### config.mk
export PLATFORM = ihp-sg13g2
export DESIGN_NAME = dm_access_unit
export DESIGN_NICKNAME = d
export VERILOG_FILES = /design/src/rtl/dm_access_unit.sv
export SDC_FILE = /design/constraint.sdc
export NUM_CORES = 1
export LEC_CHECK = 0
export BUFFER_PORTS_ARGS = -buffer_cell sg13g2_buf_2
export CELL_PAD_IN_SITES_DETAIL_PLACEMENT = 0
export CELL_PAD_IN_SITES_GLOBAL_PLACEMENT = 2
export CORE_UTILIZATION = 38
export DETAILED_ROUTE_END_ITERATION = 12
export PLACE_DENSITY = 0.94
export SKIP_LAST_GASP = 1
export SYNTH_ARGS = -nofsm -noshare
export SYNTH_HDL_FRONTEND = slang
export SYNTH_SLANG_ARGS = --single-unit
### constraint.sdc
create_clock -name clk -period 3.6 [get_ports clk]
set_input_delay 0.36 -clock clk [delete_from_list [all_inputs] [get_ports clk]]
set_output_delay 0.36 -clock clk [all_outputs]
set_load 0.01 [all_outputs]
### src/rtl/dm_access_unit.sv
// dm_access_unit: CPU-side load/store initiator for the word-organised data
// memory. One request at a time; byte/halfword stores use read-modify-write.
module dm_access_unit #(
  parameter int unsigned DM_WORDS = 3072,
  parameter int unsigned OP_W     = 3
) (
  input  logic            clk,
  input  logic            reset,
  input  logic            req_valid,
  output logic            req_ready,
  input  logic [OP_W-1:0] req_op,
  input  logic [31:0]     req_addr,
  input  logic [31:0]     req_wdata,
  input  logic [31:0]     req_pc,
  output logic            rsp_valid,
  output logic [31:0]     rsp_rdata,
  output logic            rsp_err,
  output logic [31:0]     dm_add,
  output logic [31:0]     dm_data,
  output logic            dm_memW,
  output logic            dm_memR,
  output logic [31:0]     dm_pc,
  input  logic [31:0]     dm_rdata
);

  localparam int unsigned XLEN = 32;
  localparam logic [XLEN-1:0] DM_BYTES = XLEN'(DM_WORDS * 4);

  localparam logic [OP_W-1:0] OP_LW  = OP_W'(0);
  localparam logic [OP_W-1:0] OP_LH  = OP_W'(1);
  localparam logic [OP_W-1:0] OP_LHU = OP_W'(2);
  localparam logic [OP_W-1:0] OP_LB  = OP_W'(3);
  localparam logic [OP_W-1:0] OP_LBU = OP_W'(4);
  localparam logic [OP_W-1:0] OP_SW  = OP_W'(5);
  localparam logic [OP_W-1:0] OP_SH  = OP_W'(6);
  localparam logic [OP_W-1:0] OP_SB  = OP_W'(7);

  typedef enum logic [1:0] {IDLE, ACCESS, MERGE, RESP} state_t;

  state_t            state_q, state_d;
  logic [OP_W-1:0]   op_q, op_d;
  logic [XLEN-1:0]   addr_q, addr_d;
  logic [15:0]       wdata_q, wdata_d;
  logic [XLEN-1:0]   pc_q, pc_d;
  logic              req_ready_q, req_ready_d;
  logic              rsp_valid_q, rsp_valid_d;
  logic [XLEN-1:0]   rsp_rdata_q, rsp_rdata_d;
  logic              rsp_err_q, rsp_err_d;
  logic [XLEN-1:0]   dm_add_q, dm_add_d;
  logic [XLEN-1:0]   dm_data_q, dm_data_d;
  logic              memw_q, memw_d;
  logic              memr_q, memr_d;
  logic [XLEN-1:0]   dm_pc_q, dm_pc_d;

  logic [7:0]        byte_c;
  logic [15:0]       half_c;
  logic [XLEN-1:0]   load_ext_c;
  logic [XLEN-1:0]   merge_c;
  logic              bad_req_c;

  // Select the addressed lane from the returned word and extend it
  always_comb begin
    case (addr_q[1:0])
      2'd0:    byte_c = dm_rdata[7:0];
      2'd1:    byte_c = dm_rdata[15:8];
      2'd2:    byte_c = dm_rdata[23:16];
      default: byte_c = dm_rdata[31:24];
    endcase
    half_c = addr_q[1] ? dm_rdata[31:16] : dm_rdata[15:0];
    case (op_q)
      OP_LB:   load_ext_c = {{24{byte_c[7]}}, byte_c};
      OP_LBU:  load_ext_c = {24'h0, byte_c};
      OP_LH:   load_ext_c = {{16{half_c[15]}}, half_c};
      OP_LHU:  load_ext_c = {16'h0, half_c};
      default: load_ext_c = dm_rdata;
    endcase
  end

  // Replace the target byte/halfword lane of the old word with store data
  always_comb begin
    merge_c = dm_rdata;
    if (op_q == OP_SB) begin
      case (addr_q[1:0])
        2'd0:    merge_c[7:0]   = wdata_q[7:0];
        2'd1:    merge_c[15:8]  = wdata_q[7:0];
        2'd2:    merge_c[23:16] = wdata_q[7:0];
        default: merge_c[31:24] = wdata_q[7:0];
      endcase
    end else if (addr_q[1]) begin
      merge_c[31:16] = wdata_q;
    end else begin
      merge_c[15:0] = wdata_q;
    end
  end

  // Misaligned or out-of-range check on the incoming request
  always_comb begin
    bad_req_c = (req_addr >= DM_BYTES);
    if ((req_op == OP_LW || req_op == OP_SW) && req_addr[1:0] != 2'b00)
      bad_req_c = 1'b1;
    if ((req_op == OP_LH || req_op == OP_LHU || req_op == OP_SH) && req_addr[0])
      bad_req_c = 1'b1;
  end

  // Next-state and next-output logic; DM controls are loaded one cycle ahead
  always_comb begin
    state_d     = state_q;
    op_d        = op_q;
    addr_d      = addr_q;
    wdata_d     = wdata_q;
    pc_d        = pc_q;
    req_ready_d = 1'b0;
    rsp_valid_d = 1'b0;
    rsp_rdata_d = rsp_rdata_q;
    rsp_err_d   = rsp_err_q;
    dm_add_d    = '0;
    dm_data_d   = '0;
    memw_d      = 1'b0;
    memr_d      = 1'b0;
    dm_pc_d     = '0;
    case (state_q)
      IDLE: begin
        req_ready_d = 1'b1;
        if (req_valid) begin
          op_d        = req_op;
          addr_d      = req_addr;
          wdata_d     = req_wdata[15:0];
          pc_d        = req_pc;
          req_ready_d = 1'b0;
          rsp_rdata_d = '0;
          rsp_err_d   = 1'b0;
          if (bad_req_c) begin
            state_d     = RESP;
            rsp_valid_d = 1'b1;
            rsp_err_d   = 1'b1;
          end else begin
            state_d  = ACCESS;
            dm_add_d = {req_addr[31:2], 2'b00};
            dm_pc_d  = req_pc;
            if (req_op == OP_SW) begin
              memw_d    = 1'b1;
              dm_data_d = req_wdata;
            end else begin
              memr_d = 1'b1;
            end
          end
        end
      end
      ACCESS: begin
        if (op_q == OP_SH || op_q == OP_SB) begin
          state_d   = MERGE;
          memw_d    = 1'b1;
          dm_add_d  = {addr_q[31:2], 2'b00};
          dm_data_d = merge_c;
          dm_pc_d   = pc_q;
        end else begin
          state_d     = RESP;
          rsp_valid_d = 1'b1;
          if (op_q != OP_SW) rsp_rdata_d = load_ext_c;
        end
      end
      MERGE: begin
        state_d     = RESP;
        rsp_valid_d = 1'b1;
      end
      default: begin
        state_d     = IDLE;
        req_ready_d = 1'b1;
      end
    endcase
  end

  // State and output registers
  always_ff @(posedge clk) begin
    if (reset) begin
      state_q     <= IDLE;
      op_q        <= '0;
      addr_q      <= '0;
      wdata_q     <= '0;
      pc_q        <= '0;
      req_ready_q <= 1'b1;
      rsp_valid_q <= 1'b0;
      rsp_rdata_q <= '0;
      rsp_err_q   <= 1'b0;
      dm_add_q    <= '0;
      dm_data_q   <= '0;
      memw_q      <= 1'b0;
      memr_q      <= 1'b0;
      dm_pc_q     <= '0;
    end else begin
      state_q     <= state_d;
      op_q        <= op_d;
      addr_q      <= addr_d;
      wdata_q     <= wdata_d;
      pc_q        <= pc_d;
      req_ready_q <= req_ready_d;
      rsp_valid_q <= rsp_valid_d;
      rsp_rdata_q <= rsp_rdata_d;
      rsp_err_q   <= rsp_err_d;
      dm_add_q    <= dm_add_d;
      dm_data_q   <= dm_data_d;
      memw_q      <= memw_d;
      memr_q      <= memr_d;
      dm_pc_q     <= dm_pc_d;
    end
  end

  // Reset must suppress a DM access in the very cycle it is asserted
  assign dm_memW   = memw_q & ~reset;
  assign dm_memR   = memr_q & ~reset;
  assign req_ready = req_ready_q;
  assign rsp_valid = rsp_valid_q;
  assign rsp_rdata = rsp_rdata_q;
  assign rsp_err   = rsp_err_q;
  assign dm_add    = dm_add_q;
  assign dm_data   = dm_data_q;
  assign dm_pc     = dm_pc_q;

endmodule

==> summary.txt <==
number of global-route vias before repair -> 9,117
overflow left after global routing -> 0
number of distinct library cells after synthesis -> 31
global-route wire length before repair -> 65.4 mm
worst slew margin relative to its limit -> 83.9%
GPL Wtd Cong -> 0.513
share of post-route cells with drive strength above 1 -> 19.0%
Most Used Layer, Global Route -> Metal2
Max H-tree Level -> 2
crit path time final -> 1860 ps
maximum clock frequency -> 0.538 GHz
tightest hold margin -> 233 ps
average routed wire per standard cell -> 27.1 microns
growth of design area from synthesis to finish -> 28.8%
simple-gate portion of the synthesized area -> 17.8%
proportion of synthesized area in mux cells -> 1.38%
gate count after technology mapping -> 1,097
clock tree from TritonCTS -> done
detail-routed via count per cell -> 5.31
hold buffer count at cts -> 0
Pre-antenna DRT Iters -> 4
worst flop-to-flop path startpoint -> state_q[1]
max-capacitance violation count -> 0
clock tree buffer depth -> 3
critical path type -> reg2reg
final number of setup-violating endpoints -> 0
dominant combinational cell family by area after synthesis -> simple AND/OR/NAND/NOR gates
areal power density over the cells -> 243 nW/um^2
arrival time of the worst setup path -> 2030 ps
Die H -> 255 microns
post_cts resized -> 0
width of the die -> 255 microns
nets@finish -> 1,760
Ant. Diodes -> 0
via total after detailed routing -> 8,624
post-route clock period utilization -> 51.7%
clock latency of the later-clocked register in the worst-skew pair -> 300 ps
launching element of the worst setup path -> state_q[1]
Seq cells post-synth -> 216
Final TNS setup -> 0 ps
clock-pin transition on the worst setup and hold timing paths -> 30 ps
Worst Skew -> 7.07 ps
CORE AREA -> 47,300 sq um
status -> completed
final total power -> 5.76 mW
overall routing resource usage -> 8.71%
maximum fanout count along the critical path -> 8
Leak -> 1580 nW
aggregate routed wire length -> 44.0 mm
pins over their fanout limit -> 0
crit path capture type -> flip-flop
Ports -> 267
initial antenna violation count -> 0
Metal2 Resource Use GR -> 21.8%
Root Buffer Master -> buf_8
number of DRC markers in iteration 0 -> 390
port bufs -> 264
Detail Placement HPWL -> 36.0 mm
unrepaired setup endpoints after global routing -> false
max-slew violation total from the final report -> 0
complex-gate fraction of the synthesized area -> 16.9%
xor-xnor portion of the synthesized cell area -> 0.0789%
total clock buffers created by CTS -> 32
highest-count cells in the layout ignoring fill and taps -> nand2_1, buf_2, dfrbpq_1, tiehi, a21oi_1
portion of the post-synthesis area used by sequential elements -> 57.5%
Synth Cell Area -> 18,400 sq um
Tightest Pin Transition -> 404 ps
Residual DRC -> 0
yosys synthesis warning count -> 1
Metal3 routing resource usage after global routing -> 13.8%
largest net degree at the start of global routing -> 9
full die area -> 65,100 sq um
post-route ant nets -> 0
clk sink count -> 216
Filler Cells Inserted -> 2,816
hold violation total from the final report -> 0
beginning of the worst hold path -> req_pc[30]
Site Rows -> 57
Max IR drop VDD -> 4.73 mV
most common library cell in the layout ignoring fill and taps -> nand2_1
tapcell count -> 0
Worst EP required -> 3770 ps
average size of a mapped cell -> 16.8 sq um
Metal4 demand-to-capacity share in global routing -> 0.0200%
starting utilization of the core area -> 38.9%
postcts setup bufs -> 0
startpoint class of the critical path -> flip-flop
Hold/Removal Path Class -> in2reg
-- cell usage after synthesis (all sizes together) --
cell type | n | area, sq um
nand4 | 3 | 32.7
inv | 61 | 332
xnor2 | 1 | 14.5
nor3 | 10 | 90.7
tielo | 1 | 7.26
buf | 91 | 824
nand2 | 290 | 2110
tiehi | 1 | 7.26
nand2b | 14 | 127
a221oi | 39 | 566
nor2b | 3 | 27.2
a22oi | 17 | 184
nand3b | 8 | 102
nor2 | 33 | 247
and2 | 34 | 308
nor4 | 7 | 131
a21oi | 116 | 1070
mux2 | 14 | 254
nand3 | 6 | 54.4
a21o | 36 | 457
dfrbpq | 216 | 10600
and3 | 2 | 25.4
or2 | 3 | 27.2
o21ai | 91 | 826
-- through the flow --
stage | worst slack, ps | cell area, sq um | util (%) | std cells
floorplan | 2250 | 20000 | - | 1313
global placement | 1510 | 22300 | 47.2 | 1592
detailed placement | 1480 | 22300 | 47.2 | 1592
CTS | 1680 | 23700 | 50.1 | 1625
global route | 1530 | 23700 | 50.1 | 1625
finish | 1740 | 23700 | 50.1 | 1625
-- area by class of cell --
class	instances	area (sq um)	share of cell area [%]
clock buffers	33	1390	5.86
inverters	61	332	1.40
multi-input cells	727	6650	28.1
flip-flops and latches	216	10600	44.6
tie cells	218	1580	6.68
repair buffers	370	3160	13.4
-- final timing paths --
| path | cells past startpoint | slack (ps) | end |
|---|---|---|---|
| worst max-delay path | 8 | 1740 | dm_pc[30] |
| worst max register to register | 8 | 1740 | dm_pc[30] |
| worst min-delay path | 3 | 230 | pc_q[30] |
| worst min register to register | 1 | 270 | dm_add[18] |
-- where the power goes --
part	switching, mW	internal [mW]
logic	0.270	0.158
registers	0.0402	3.39
clock network	0.680	1.22
-- layer usage --
layer / vias to the layer above / wire, microns
Metal1: 4676 / -
Metal2: 3823 / 23800
Metal3: 125 / 19400
Metal4: 0 / 819
Metal5: - / 0
-- cell families after synthesis --
group / Yosys count
other: 2
AND/OR/NAND/NOR: 413
XOR/XNOR: 1
AO/OA/AOI/OAI: 299
buffers and inverters: 152
flip-flops: 216
multiplexers: 14
-- sequential cells by signal, summed over array words and instances (netlist names) --
| signal | cells |
|---|---|
| addr_q | 32 |
| rsp_err | 1 |
| pc_q | 32 |
| memr_q | 1 |
| wdata_q | 16 |
| memw_q | 1 |
| op_q | 3 |
| dm_add | 30 |
| dm_data | 32 |
| rsp_valid | 1 |
| req_ready | 1 |
| rsp_rdata | 32 |
| dm_pc | 32 |
| state_q | 2 |
-- worst max-delay path, stage by stage (launching register included) --
cell and delay [ps]:
dfrbpq_1 220, nor2_2 90, and2_1 170, buf_1 200, nand4_1 380, buf_1 230
buf_1 160, buf_1 170, o21ai_1 110
(Power assumes the default switching activity.)
